<file path="src/rtl/fc_pkg.sv">
// Shared definitions for the FC2 argmax reader.
// Holds the default geometry of SRAM f (score count, score width, scores per
// word, address width), the class index width and the reader FSM state enum.
package fc_pkg;

  localparam int CLASS_NUM              = 10;
  localparam int DATA_WIDTH             = 8;
  localparam int DATA_NUM_PER_SRAM_ADDR = 4;
  localparam int SRAM_F_ADDR_WIDTH      = 10;
  localparam int CLASS_IDX_WIDTH        = 4;

  typedef enum logic [1:0] {
    ST_IDLE  = 2'd0,
    ST_READ  = 2'd1,
    ST_DRAIN = 2'd2,
    ST_HOLD  = 2'd3
  } state_e;

endpackage

</file>
<file path="src/rtl/lane_max4.sv">
// Combinational running-max update for one SRAM f word of four signed lanes.
// Ports:
//   lanes_i    : packed word, lane 0 in the most significant byte
//   lane_vld_i : per-lane enable (bit j = lane j holds a real class score)
//   base_idx_i : class index of lane 0
//   max_i      : incoming running max (signed)
//   class_i    : incoming class of the running max
//   max_o      : updated running max
//   class_o    : updated class
// Lanes are visited in ascending index order and only a strictly greater
// score replaces the max, so ties keep the lowest class index.
module lane_max4
  import fc_pkg::*;
#(
  parameter int DW = DATA_WIDTH
) (
  input  logic [4*DW-1:0]              lanes_i,
  input  logic [3:0]                   lane_vld_i,
  input  logic [CLASS_IDX_WIDTH-1:0]   base_idx_i,
  input  logic signed [DW-1:0]         max_i,
  input  logic [CLASS_IDX_WIDTH-1:0]   class_i,
  output logic signed [DW-1:0]         max_o,
  output logic [CLASS_IDX_WIDTH-1:0]   class_o
);

  logic signed [DW-1:0] lane;

  always_comb begin
    max_o   = max_i;
    class_o = class_i;
    lane    = '0;
    for (int j = 0; j < 4; j++) begin
      lane = $signed(lanes_i[(3-j)*DW +: DW]);
      if (lane_vld_i[j] && (lane > max_o)) begin
        max_o   = lane;
        class_o = base_idx_i + CLASS_IDX_WIDTH'(j);
      end
    end
  end

endmodule

</file>
<file path="src/rtl/fc_argmax_reader.sv">
// Reads the FC2 scores out of SRAM f after fc_done and reports the index and
// value of the largest signed score through a valid/ready result port.
// Ports:
//   clk, srst        : clock, synchronous active-high reset
//   fc_done          : one-cycle pulse, SRAM f holds a complete result
//   sram_raddr_f     : SRAM f read address (0 whenever not reading)
//   sram_rdata_f     : SRAM f read data, one cycle after the address
//   result_valid     : result_class/result_score valid (HOLD state)
//   result_ready     : consumer accepts the result
//   result_class     : index of the maximum score
//   result_score     : maximum score (signed)
//   busy             : high in every state except IDLE
//   dbg_state_o      : current FSM state
// Handshake: the result transfers in the cycle where result_valid and
// result_ready are both high; result_valid then stays high and the outputs
// stay stable until that cycle, and drops at the following edge.
module fc_argmax_reader #(
  parameter int CLASS_NUM              = fc_pkg::CLASS_NUM,
  parameter int DATA_WIDTH             = fc_pkg::DATA_WIDTH,
  parameter int DATA_NUM_PER_SRAM_ADDR = fc_pkg::DATA_NUM_PER_SRAM_ADDR
) (
  input  logic                                         clk,
  input  logic                                         srst,
  input  logic                                         fc_done,
  output logic [fc_pkg::SRAM_F_ADDR_WIDTH-1:0]         sram_raddr_f,
  input  logic [DATA_NUM_PER_SRAM_ADDR*DATA_WIDTH-1:0] sram_rdata_f,
  output logic                                         result_valid,
  input  logic                                         result_ready,
  output logic [fc_pkg::CLASS_IDX_WIDTH-1:0]           result_class,
  output logic [DATA_WIDTH-1:0]                        result_score,
  output logic                                         busy,
  output fc_pkg::state_e                               dbg_state_o
);
  import fc_pkg::*;

  localparam int AW    = SRAM_F_ADDR_WIDTH;
  localparam int CW    = CLASS_IDX_WIDTH;
  localparam int WORDS = (CLASS_NUM + DATA_NUM_PER_SRAM_ADDR - 1) / DATA_NUM_PER_SRAM_ADDR;
  localparam logic [AW-1:0] LAST_ADDR = AW'(WORDS - 1);
  localparam logic signed [DATA_WIDTH-1:0] SCORE_MIN = {1'b1, {(DATA_WIDTH-1){1'b0}}};

  state_e                       state_q, state_d;
  logic [AW-1:0]                addr_q, addr_d;
  // rd_vld_q marks that sram_rdata_f carries the word for rd_addr_q this cycle.
  logic                         rd_vld_q, rd_vld_d;
  logic [AW-1:0]                rd_addr_q, rd_addr_d;
  logic signed [DATA_WIDTH-1:0] max_q, max_d;
  logic [CW-1:0]                class_q, class_d;
  logic [CW-1:0]                res_class_q, res_class_d;
  logic [DATA_WIDTH-1:0]        res_score_q, res_score_d;

  logic [3:0]                   lane_vld;
  logic [CW-1:0]                base_idx;
  logic signed [DATA_WIDTH-1:0] upd_max;
  logic [CW-1:0]                upd_class;

  // Lanes past the last class in the final word are padding.
  always_comb begin
    lane_vld = '0;
    for (int j = 0; j < 4; j++) begin
      lane_vld[j] = ((int'(rd_addr_q) * DATA_NUM_PER_SRAM_ADDR + j) < CLASS_NUM);
    end
    base_idx = CW'(int'(rd_addr_q) * DATA_NUM_PER_SRAM_ADDR);
  end

  lane_max4 #(.DW(DATA_WIDTH)) u_lane_max4 (
    .lanes_i    (sram_rdata_f),
    .lane_vld_i (lane_vld),
    .base_idx_i (base_idx),
    .max_i      (max_q),
    .class_i    (class_q),
    .max_o      (upd_max),
    .class_o    (upd_class)
  );

  always_comb begin
    state_d     = state_q;
    addr_d      = addr_q;
    rd_vld_d    = 1'b0;
    rd_addr_d   = addr_q;
    max_d       = max_q;
    class_d     = class_q;
    res_class_d = res_class_q;
    res_score_d = res_score_q;

    if (rd_vld_q) begin
      max_d   = upd_max;
      class_d = upd_class;
    end

    case (state_q)
      ST_IDLE: begin
        addr_d = '0;
        if (fc_done) begin
          state_d = ST_READ;
          max_d   = SCORE_MIN;
          class_d = '0;
        end
      end
      ST_READ: begin
        rd_vld_d = 1'b1;
        if (addr_q == LAST_ADDR) begin
          state_d = ST_DRAIN;
          addr_d  = '0;
        end else begin
          addr_d = addr_q + AW'(1);
        end
      end
      ST_DRAIN: begin
        // The last word is in flight now; fold it straight into the result.
        state_d     = ST_HOLD;
        res_class_d = upd_class;
        res_score_d = upd_max;
      end
      ST_HOLD: begin
        if (result_ready) state_d = ST_IDLE;
      end
      default: state_d = ST_IDLE;
    endcase
  end

  always_ff @(posedge clk) begin
    if (srst) begin
      state_q     <= ST_IDLE;
      addr_q      <= '0;
      rd_vld_q    <= 1'b0;
      rd_addr_q   <= '0;
      max_q       <= SCORE_MIN;
      class_q     <= '0;
      res_class_q <= '0;
      res_score_q <= '0;
    end else begin
      state_q     <= state_d;
      addr_q      <= addr_d;
      rd_vld_q    <= rd_vld_d;
      rd_addr_q   <= rd_addr_d;
      max_q       <= max_d;
      class_q     <= class_d;
      res_class_q <= res_class_d;
      res_score_q <= res_score_d;
    end
  end

  assign sram_raddr_f = (state_q == ST_READ) ? addr_q : '0;
  assign result_valid = (state_q == ST_HOLD);
  assign busy         = (state_q != ST_IDLE);
  assign result_class = res_class_q;
  assign result_score = res_score_q;
  assign dbg_state_o  = state_q;

endmodule

</file>
<file path="config.mk">
export PLATFORM = asap7
export DESIGN_NAME = fc_argmax_reader
export DESIGN_NICKNAME = d
export VERILOG_FILES = /design/src/rtl/fc_pkg.sv /design/src/rtl/lane_max4.sv /design/src/rtl/fc_argmax_reader.sv
export SDC_FILE = /design/constraint.sdc
export NUM_CORES = 1
export LEC_CHECK = 0
export BUFFER_PORTS_ARGS = -buffer_cell BUFx2_ASAP7_75t_R
export CAP_MARGIN = 30
export CORE_ASPECT_RATIO = 0.8
export CORE_UTILIZATION = 45
export CORNER = TC
export CTS_CLUSTER_SIZE = 16
export DETAILED_ROUTE_END_ITERATION = 10
export MAX_ROUTING_LAYER = M5
export PLACE_DENSITY = 0.69
export SKIP_LAST_GASP = 1
export SYNTH_ARGS = -nofsm -noshare
export SYNTH_HDL_FRONTEND = slang
export SYNTH_SLANG_ARGS = --single-unit
</file>
<file path="constraint.sdc">
# times in ps, capacitances in fF
create_clock -name clk -period 800 [get_ports clk]
set_clock_uncertainty 10 [all_clocks]
set_input_delay 80 -clock clk [delete_from_list [all_inputs] [get_ports clk]]
set_output_delay 80 -clock clk [all_outputs]
set_load 3 [all_outputs]
</file>
# Word level (Yosys, flattened, before mapping)
# Index checks and enable logic that the tools add are counted.
[totals]
regBits = 47
in_bits = 36
word_cells = 60
[op_classes]
addsub = 7
order_cmp = 8
eq_ne = 7
reduce_logical = 8
muxes = 22
[ops]
columns = ["cell", "n"]
rows = [
  ["2-to-1 mux 8 bit", 7],
  ["< comparator 13 x 4 -> 1 bit, second input constant", 3],
  ["> comparator 8 bit", 4],
  ["2-to-1 mux 4 bit", 7],
  ["adder 12 x 2 -> 13 bit, second input constant", 2],
  ["2-to-1 mux 10 bit", 2],
  ["one-hot mux 10 bit (2 select lines)", 1],
  ["adder 12 x 1 -> 13 bit, second input constant", 1],
  ["< comparator 12 x 4 -> 1 bit, second input constant", 1],
  ["adder 10 x 1 -> 10 bit, second input constant", 1],
  ["equality test 10 x 2 -> 1 bit, second input constant", 1],
  ["adder 4 x 2 -> 4 bit, second input constant", 2],
  ["one-hot mux 2 bit (4 select lines)", 1],
  ["2-to-1 mux 2 bit", 3],
  ["adder 4 x 1 -> 4 bit, second input constant", 1],
  ["equality test 2 bit, second input constant", 2],
  ["logical AND 1 bit", 4],
  ["inequality test 2 bit, second input constant", 2],
  ["nonzero test 2 bit", 2],
  ["AND reduction 3 bit", 1],
  ["equality test 2 x 1 -> 1 bit, second input constant", 1],
  ["logical NOT 2 bit", 1],
  ["inequality test 2 x 1 -> 1 bit, second input constant", 1],
  ["2-to-1 mux 1 bit", 1],
]

# Depth between registers and ports, before layout
# Gate-level depths: netlist of run 1.
[logic_depth]
depth_word = 15
mapped_depth = 25

# Hierarchy
# From an unflattened synthesis of run 1, not the netlist that was laid out.
[hier_totals]
cells_unflattened = 503
hier_area_um2 = 58.014
[modules_own_cells]
columns = ["mod", "seq_area_each_um2", "area_each_um2", "cells_each", "instances"]
rows = [
  ["fc_argmax_reader", 13.705, 29.612, 229, 1],
  ["lane_max4", 0.000, 28.402, 274, 1],
]

# Worst setup path after synthesis of run 1
# Ideal clock, no wire load.
[synth_timing]
path_kind = "input-to-reg"
startpoint = "in sram_rdata_f[25]"
endpoint = "reg max_q[0]"
stages = 23
setup_slack_ps = -18.9
t_arrival_ps = 788.7
setup_time_ps = 20.3
cell_sequence = "BUFx3 -> AO22x1 -> OR5x1 -> OA211x2 -> AO31x2 -> OA211x2 -> OR3x1 -> AO22x1 -> OAI21x1 -> BUFx6f -> AO211x2 -> AND5x1 -> AO221x2 -> NAND2x1 -> BUFx5 -> OA21x2 -> OA211x2 -> OA211x2 -> OR5x1 -> BUFx6f -> NAND2x2 -> BUFx6f -> AO221x2"
[synth_between]
elab_chain_len = 15
[synth_lines]
columns = ["item", "line_no", "source"]
rows = [
  ["start, declared", "fc_argmax_reader.sv:26", "input logic [DATA_NUM_PER_SRAM_ADDR*DATA_WIDTH-1:0] sram_rdata_f,"],
  ["> comparator 8 bit", "lane_max4.sv:34", "if (lane_vld_i[j] && (lane > max_o)) begin"],
  ["logical AND 1 bit", "lane_max4.sv:34", ""],
  ["2-to-1 mux 8 bit *", "lane_max4.sv:34", ""],
  ["> comparator 8 bit", "lane_max4.sv:34", ""],
  ["logical AND 1 bit", "lane_max4.sv:34", ""],
  ["2-to-1 mux 8 bit *", "lane_max4.sv:34", ""],
  ["> comparator 8 bit", "lane_max4.sv:34", ""],
  ["logical AND 1 bit", "lane_max4.sv:34", ""],
  ["2-to-1 mux 8 bit *", "lane_max4.sv:34", ""],
  ["> comparator 8 bit", "lane_max4.sv:34", ""],
  ["logical AND 1 bit", "lane_max4.sv:34", ""],
  ["2-to-1 mux 8 bit *", "lane_max4.sv:34", ""],
  ["2-to-1 mux 8 bit *", "fc_argmax_reader.sv:86", "if (rd_vld_q) begin"],
  ["2-to-1 mux 8 bit", "fc_argmax_reader.sv:94", "if (fc_done) begin"],
  ["2-to-1 mux 8 bit *", "fc_argmax_reader.sv:91", "case (state_q)"],
  ["end signal, assigned", "fc_argmax_reader.sv:137", "max_q <= max_d;"],
  ["end, declared", "fc_argmax_reader.sv:47", "logic signed [DATA_WIDTH-1:0] max_q, max_d;"],
]
# Mark *: on every way between the ends. The rest lies on a longest branch, timed or not.
# A chain may end at the register's enable or synchronous reset.

# Worst setup path after layout of run 1
[layout_timing]
startpoint = "reg max_q[0]"
endpoint = "reg max_q[1]"
[layout_between]
elab_chain_len = 15
[layout_lines]
columns = ["item", "line_no"]
rows = [
  ["> comparator 8 bit", "lane_max4.sv:34"],
  ["logical AND 1 bit", "lane_max4.sv:34"],
  ["2-to-1 mux 8 bit *", "lane_max4.sv:34"],
  ["> comparator 8 bit", "lane_max4.sv:34"],
  ["logical AND 1 bit", "lane_max4.sv:34"],
  ["2-to-1 mux 8 bit *", "lane_max4.sv:34"],
  ["> comparator 8 bit", "lane_max4.sv:34"],
  ["logical AND 1 bit", "lane_max4.sv:34"],
  ["2-to-1 mux 8 bit *", "lane_max4.sv:34"],
  ["> comparator 8 bit", "lane_max4.sv:34"],
  ["logical AND 1 bit", "lane_max4.sv:34"],
  ["2-to-1 mux 8 bit *", "lane_max4.sv:34"],
  ["2-to-1 mux 8 bit *", "fc_argmax_reader.sv:86"],
  ["2-to-1 mux 8 bit", "fc_argmax_reader.sv:94"],
  ["2-to-1 mux 8 bit *", "fc_argmax_reader.sv:91"],
]
# Marked as above.

==> results.py, run 1 <==
metrics = {
    "synthesis": {
        "synth_top_area_share_pct": 22.88,
        "syn_avg_cell_area_um2": 0.1200,
        "synthesis.nets": 535,
        "yosys-top-cells-area": "DFFHQNx1 (23%), NOR2x1 (6.7%), AND2x2 (5.4%)",
        "synthFlopType": "DFFHQNx1",
        "yosys-top-cells-count": "DFFHQNx1 (47), INVx1 (47), NOR2x1 (46)",
        "synthArstFlopShare_pct": 0,
        "synth_area_um2": 59.90,
        "synth_cell_type_count": 47,
        "synth_cells": 499,
        "post-synth-top-area-cell": "DFFHQNx1",
        "post_synthesis_sequential_area_ratio_pct": 22.88,
        "yosysWarningCount": 1,
        "flip_flop_and_latch_count_after_synthesis": 47,
    },
    "floorplanning": {
        "initial_core_util_pct": 46.65,
        "core_area_um2": 128.4,
        "die_h_um": 12.32,
        "ioPinCount": 62,
        "design.die.area_um2": 183.5,
        "fp-row-count": 37,
        "die_width_um": 14.90,
    },
    "layout": {
        "post_route_cells_drive_above_1_share_pct": 46.74,
        "antenna_cells": 0,
        "reg_area_um2": 13.71,
        "areaGrowthSynthToFinish_pct": 17.14,
        "layout.core_utilization_pct": 54.64,
        "area_of_the_multi_input_gates_um2": 40.79,
        "num-fill-cells": 724,
        "finish.net_count": 634,
    },
    "place": {
        "pre_cts_ws_ps": -33.61,
        "io_buffers": 61,
        "detailed_place_hpwl_mm": 1.104,
        "gp_congestion": 0.6585,
    },
    "setup_path": {
        "crit_path_cell_trace": "XNOR2x2, OR5x1, OA211x2, AO31x2, OA211x2, OR3x1, AO22x2, BUFx6f, OA211x2, AO211x2, OA211x2, AO221x2, BUFx6f, AO221x1, OA21x2, OA211x2, OA211x2, OR5x2, BUFx6f, AND5x1, AO221x2",
        "crit_top_cell": "OA211x2",
        "worst_ep_arrival_time_ps": 860,
        "end_kind": "flop",
        "critical_path.slowest_cell": "DFFHQNx1",
        "cp_slowest_stage_delay_ps": 71,
        "worstSetupPathType": "reg2reg",
        "timing.critical_path.required_ps": 844,
        "worst_path_max_fanout": 7,
        "setup.worst_path.start_class": "flop",
    },
    "timing": {
        "layout_setup_ws_ps": -15.13,
        "timing.final.max_slew_violations": 0,
        "worst_pin_slew_ps": 194.2,
        "timing.final.setup_violations": 22,
        "rsz0062_at_grt": "yes",
        "timing.final.crit_share_pct": 101.9,
        "final.min_clock_period_ps": 815.1,
        "timing.fmax_ghz": 1.227,
        "timing.max_slew.rel_slack_pct": 39.32,
        "final_hold_viol_count": 0,
        "final.setup.tns_ps": -213.1,
    },
    "detailed_routing": {
        "detail_route.wirelength_mm": 1.419,
        "drc": 0,
        "routedWlPerCell_um": 2.108,
        "final_antenna_net_count": 0,
        "drt_pre_antenna_iters": 4,
        "drt_iter0_drc": 157,
        "route.vias.total": 5146,
        "vias_per_cell": 7.646,
    },
    "clock_network": {
        "cts_htree_levels": 2,
        "numCtsBuffers": 5,
        "cts.sinks": 47,
        "clkTransAtPathRegs_ps": 27,
        "clock_path_buffers": 2,
        "tritoncts": "done",
        "clock_latency_ps": 59,
        "cts.hold.buffers_added": 0,
        "cts-root-buf": "BUFx4",
    },
    "power_and_ir_drop": {
        "vdd_drop_max_v": 0.001033,
        "pwr_density_cell_mw_per_mm2": 3254,
        "total_leakage_power_nw": 64.77,
    },
    "global_route": {
        "globalRouteOverflowTotal": 0,
        "track_usage_pct": 12.27,
        "grt_pass1_wl_mm": 2.283,
        "grt_max_degree": 35,
        "vias_in_the_first_global_route": 4609,
    },
    "hold_path": {
        "worst_hold_path_type": "in2reg",
    },
    "status": {
        "violations": "setup timing",
        "outcome": "finished, violations left",
    },
    "flow_run": {
        "max-cap-violations": 0,
    },
}
per-stage QoR:
stage	instance area (µm²)	hold WS [ps]	power (W)	cells
2_1_floorplan	60.19	48.21	0.0001636	499
4_1_cts	69.75	43.01	0.0002247	670
5_1_grt	70.16	42.53	0.0002355	673
3_5_place_dp	67.99	51.48	0.0001837	652
3_3_place_gp	67.99	51.23	0.0001831	652
6_report	70.16	43.55	0.0002283	673
sequential cells by signal (all words and copies together) (netlist names):
| register | count |
|---|---|
| addr_q | 10 |
| rd_addr_q | 10 |
| max_q | 8 |
| result_score | 8 |
| class_q | 4 |
| result_class | 4 |
| dbg_state_o | 2 |
| rd_vld_q | 1 |
per-layer routing:
metal	up-vias	GRT usage (%)	wire, µm
M5	0	2.016	42
M2	2740	23.72	593
M7	-	-	0
M4	46	2.331	141
M3	339	17.71	642
M6	0	-	0
M1	2021	-	-
kinds of logic (layout without fill, tap and decap cells):
| kind of cell | after synthesis | in the layout | synth area share, % |
|---|---|---|---|
| AO/OA/AOI/OAI | 156 | 156 | 32.16 |
| AND/OR/NAND/NOR | 199 | 200 | 31.52 |
| adder cells (fa/ha/maj) | 2 | 2 | 0.4382 |
| buffers and inverters | 83 | 182 | 9.761 |
| flip-flops | 47 | 47 | 22.88 |
| XOR/XNOR | 12 | 12 | 3.238 |
critical path, delay by kind of cell (launching register included):
kind,cells,cell delay [ps]
buffers and inverters,3,72
flip-flops,1,71
AO/OA/AOI/OAI,13,435
XOR/XNOR,1,41
AND/OR/NAND/NOR,4,178
cells in the final DEF (no fill, tap or decap), types with 14 or more instances in the layout:
cell type | netlist | layout
DFFHQNx1 | 47 | 47
AO221x2 | 14 | 14
BUFx3 | 4 | 56
OA211x2 | 22 | 22
AND5x1 | 17 | 17
AOI21x1 | 14 | 14
BUFx2 | 15 | 62
AND2x2 | 37 | 35
NAND2x1 | 17 | 16
INVx1 | 47 | 47
NOR2x1 | 46 | 46
OA21x2 | 23 | 23
AO21x1 | 37 | 37
AND3x1 | 29 | 29
where the power goes:
part | switching (W) | internal (W)
combinational | 0.0000566 | 0.0000603
sequential | 0.00000288 | 0.0000718
clock | 0.0000230 | 0.0000136
total | 0.0000825 | 0.000146
area by class of cell:
cell class              count  area share [%]
multi-input cells         370           58.15
well taps                  74           3.076
clock buffers               6          0.8313
clock inverters             2          0.2078
flip-flops and latches     47           19.53
repair buffers            126           15.19
inverters                  48           3.013
repair_timing:
action,in CTS,in global routing
endpoints found under the setup margin,21,22
resized for setup,7,2
hold endpoints to repair,0,0
pin swaps,11,9
gates cloned,4,0
setup buffers,6,3
path summary, 6_finish.rpt:
path | from | end | slack (ps) | depth (start not counted)
worst max-delay path | max_q[0]$_SDFF_PP0_ | max_q[1]$_SDFF_PP0_ | -15 | 21
worst max register to register | max_q[0]$_SDFF_PP0_ | max_q[1]$_SDFF_PP0_ | -15 | 21
worst min-delay path | result_ready | dbg_state_o[0]$_SDFFE_PP0P_ | 44 | 3
worst min register to register | result_class[0]$_SDFFE_PP0P_ | result_class[0]$_SDFFE_PP0P_ | 51 | 1
Note: power is estimated with default switching activity, not from simulation.
==> run 2: changes to the inputs <==
--- a/config.mk
+++ b/config.mk
@@ -5,15 +5,16 @@
 export SDC_FILE = /design/constraint.sdc
 export NUM_CORES = 1
 export LEC_CHECK = 0
+export ABC_AREA = 1
 export BUFFER_PORTS_ARGS = -buffer_cell BUFx2_ASAP7_75t_R
 export CAP_MARGIN = 30
 export CORE_ASPECT_RATIO = 0.8
-export CORE_UTILIZATION = 45
+export CORE_UTILIZATION = 54
 export CORNER = TC
 export CTS_CLUSTER_SIZE = 16
 export DETAILED_ROUTE_END_ITERATION = 10
 export MAX_ROUTING_LAYER = M5
-export PLACE_DENSITY = 0.69
+export PLACE_DENSITY = 0.79
 export SKIP_LAST_GASP = 1
 export SYNTH_ARGS = -nofsm -noshare
 export SYNTH_HDL_FRONTEND = slang
==> run 2 against run 1 <==
Net effect:
- the flow now finishes without violations
- final area up 4.9%
- sequential cell count unchanged
- largest power group unchanged
- sequential power down 2%
- synthesized cell count rose by 25%
- wire length decreased by 3.9%
- critical path depth increased by 13
- clock power barely moved
- worst setup slack gained 46 ps
- combinational power up 7%
- largest cell class unchanged
- non-clock buffer count fell by 46
- maximum frequency increased by 6.0%
==> results.py, run 2 <==
metrics = {
    "place": {
        "gp_congestion": 0.6718,
        "io_buffers": 61,
        "detailed_place_hpwl_mm": 1.152,
        "placedInstanceArea_um2": 72.20,
    },
    "detailed_routing": {
        "m4WireLength_um": 109,
        "vias_per_cell": 6.887,
        "wl_m2_um": 545,
        "drt_pre_antenna_iters": 3,
        "drc": 0,
        "drt_iter0_drc": 124,
        "route.vias.total": 5193,
        "detail_route.wirelength_mm": 1.364,
        "routedWlPerCell_um": 1.809,
        "final_antenna_net_count": 0,
        "route.m3.wl_um": 669,
    },
    "floorplanning": {
        "die_h_um": 11.97,
        "die_width_um": 14.46,
        "core_area_um2": 120.7,
        "initial_core_util_pct": 55.53,
        "fp-row-count": 36,
        "design.die.area_um2": 173.0,
        "ioPinCount": 62,
    },
    "timing": {
        "final.min_clock_period_ps": 769.3,
        "timing.final.crit_share_pct": 96.17,
        "timing.fmax_ghz": 1.300,
        "timing.max_slew.rel_slack_pct": 51.26,
        "timing.final.setup_violations": 0,
        "final_hold_viol_count": 0,
        "timing.final.max_slew_violations": 0,
        "worst_pin_slew_ps": 156.0,
    },
    "synthesis": {
        "synth_compound_gate_area_share_pct": 31.01,
        "post_synth_fa_ha_maj_area_fraction_pct": 0,
        "syn_avg_cell_area_um2": 0.1074,
        "yosys-top-cells-area": "DFFHQNx1 (20%), AOI21x1 (13%), NOR2x1 (10%)",
        "synth_top_area_share_pct": 20.44,
        "post_synthesis_sequential_area_ratio_pct": 20.44,
        "dominant_combinational_cell_family_by_area_after_synthesis": "simple AND/OR/NAND/NOR gates",
        "flip_flop_and_latch_count_after_synthesis": 47,
        "synthArstFlopShare_pct": 0,
        "synthesis.nets": 660,
        "yosys-top-cells-count": "INVx1 (108), NOR2x1 (77), NAND2x1 (76)",
        "synth_cell_type_count": 31,
        "cell_with_the_most_instances_after_synthesis": "INVx1",
        "synth_cells": 624,
        "yosysWarningCount": 1,
        "synth_simple_gate_area_share_pct": 34.17,
        "post-synth-top-area-cell": "DFFHQNx1",
        "synthFlopType": "DFFHQNx1",
        "synth_area_um2": 67.04,
        "post_synth_xor_area_fraction_pct": 2.871,
    },
    "setup_path": {
        "crit_end": "result_score[4]$_SDFFE_PP0P_",
        "worstReg2RegEnd": "result_score[4]$_SDFFE_PP0P_",
        "setup.worst_path.start_class": "flop",
        "crit_top_cell": "AOI21x1",
        "reg2reg_setup_slack_ps": 31,
        "cp_slowest_stage_delay_ps": 84,
        "worst_path_max_fanout": 14,
        "worst_r2r_startpoint": "max_q[2]$_SDFF_PP0_",
        "worst_ep_arrival_time_ps": 802,
        "critical_path.startpoint": "max_q[2]$_SDFF_PP0_",
        "timing.critical_path.required_ps": 832,
        "critical_path.slowest_cell": "DFFHQNx2",
        "worstSetupPathType": "reg2reg",
        "end_kind": "flop",
        "worst_reg_to_reg_cells": 34,
    },
    "power_and_ir_drop": {
        "p_int_w": 0.0001291,
        "total_leakage_power_nw": 61.20,
        "pwr-share-seq_pct": 31.2,
        "vdd_drop_max_v": 0.0008538,
        "netSwitchingFraction_pct": 45.03,
        "clockPowerShare_pct": 15.5,
        "p_total_w": 0.0002350,
        "pwr_density_cell_mw_per_mm2": 3192,
        "switchingPower_w": 0.0001058,
        "share_comb_of_total_power_pct": 53.3,
    },
    "hold_path": {
        "worst_hold_path_type": "in2reg",
    },
    "flow_run": {
        "max-cap-violations": 0,
    },
    "clock_network": {
        "clock_path_buffers": 2,
        "tritoncts": "done",
        "cts-root-buf": "BUFx4",
        "clock_latency_ps": 59,
        "clkTransAtPathRegs_ps": 29,
        "cts_htree_levels": 2,
        "numCtsBuffers": 5,
        "cts.sinks": 47,
    },
    "layout": {
        "layout_commonest_cell": "INVx1",
        "layout_top_registers": "addr_q: 10 flops, rd_addr_q: 10 flops",
        "antenna_cells": 0,
        "areaGrowthSynthToFinish_pct": 9.808,
        "post-route-cell-area_um2": 73.61,
        "post_route_cells_drive_above_1_share_pct": 20.23,
        "layout.cells.most_common_list": "INVx1 (108), NOR2x1 (77), NAND2x1 (76)",
        "finish.net_count": 717,
    },
    "status": {
        "outcome": "finished, final reports clean",
    },
    "global_route": {
        "grt_pass1_wl_mm": 2.228,
        "grt_max_degree": 28,
        "vias_in_the_first_global_route": 4930,
        "track_usage_pct": 12.75,
        "globalRouteOverflowTotal": 0,
    },
}
-- run 2: cell types whose count changed after synthesis, moves of 20 or more --
| cell | previous run | this run |
|---|---|---|
| NAND2x1 | 17 | 76 |
| OA21x2 | 23 | 3 |
| INVx1 | 47 | 108 |
| NOR2x1 | 46 | 77 |
| OAI21x1 | 11 | 53 |
| AOI21x1 | 14 | 72 |
-- run 2: metal layers --
metal | GRT usage (%) | vias to the layer above | share of wire (%)
M2 | 23.31 | 2768 | 40
M6 | - | 0 | 0
M7 | - | - | 0
M3 | 20.41 | 249 | 49
M1 | - | 2123 | -
M4 | 1.528 | 53 | 8.0
M5 | 1.911 | 0 | 3.0
-- run 2: worst min-delay path by stage --
stage / endpoint / slack [ps] / start / cells past startpoint
final: result_score[5]$_SDFFE_PP0P_ / 44 / sram_rdata_f[5] / 3
after global routing: dbg_state_o[0]$_SDFFE_PP0P_ / 43 / fc_done / 2
after CTS: dbg_state_o[0]$_SDFFE_PP0P_ / 44 / fc_done / 2
after detailed placement: rd_addr_q[6]$_SDFF_PP0_ / 48 / addr_q[6]$_SDFFE_PP0P_ / 1
after global placement: rd_addr_q[6]$_SDFF_PP0_ / 49 / addr_q[6]$_SDFFE_PP0P_ / 1
after floorplan: rd_addr_q[2]$_SDFF_PP0_ / 46 / addr_q[2]$_SDFFE_PP0P_ / 1
-- run 2: worst max-delay path: cells and delay by family, from the launching register on --
| family | cells | cell delay [ps] |
|---|---|---|
| AO/OA/AOI/OAI | 13 | 244 |
| AND/OR/NAND/NOR | 14 | 259 |
| flip-flops | 1 | 84 |
| buffers and inverters | 7 | 142 |
-- run 2: final cells by class --
| type | instances | area (µm²) |
|---|---|---|
| clock buffer | 6 | 0.5832 |
| clock inverter | 2 | 0.1458 |
| inverter | 110 | 4.841 |
| multi-input combinational | 437 | 45.62 |
| tap | 72 | 2.100 |
| timing repair buffer | 80 | 6.576 |
| fill | 669 | 47.11 |
| sequential | 47 | 13.75 |
-- run 2: metrics by stage --
step           TNS (ps)  instances  hold slack, ps  util (%)  setup slack, ps
4_1_cts               0        748           43.73     60.42           0.4931
6_report              0        754           43.92     60.98            30.68
5_1_grt         -0.7195        754           42.66     60.98          -0.7195
3_5_place_dp     -182.3        740           48.36     59.81           -14.68
2_1_floorplan         0        624           46.02         -            53.92
3_3_place_gp    -0.6377        740           48.83     59.81          -0.3489
-- run 2: what timing repair did --
action / CTS / global route
gates resized for setup: 1 / 2
setup buffers: 0 / 6
setup endpoints to repair: 4 / 22
pin swaps: 0 / 3
hold buffers: 0 / 0
-- run 2: power groups by stage --
stage	clock network, W	registers (W)	logic (W)
floorplan	0	0.0000750	0.000108
global placement	0	0.0000764	0.000120
detailed placement	0	0.0000764	0.000121
CTS	0.0000363	0.0000734	0.000121
global route	0.0000383	0.0000736	0.000131
finish	0.0000364	0.0000734	0.000125
-- run 2: cells by family after synthesis --
kind of cell    Yosys count
flops                    47
buf+inv                 140
compound gates          187
simple gates            238
xor+xnor                 12
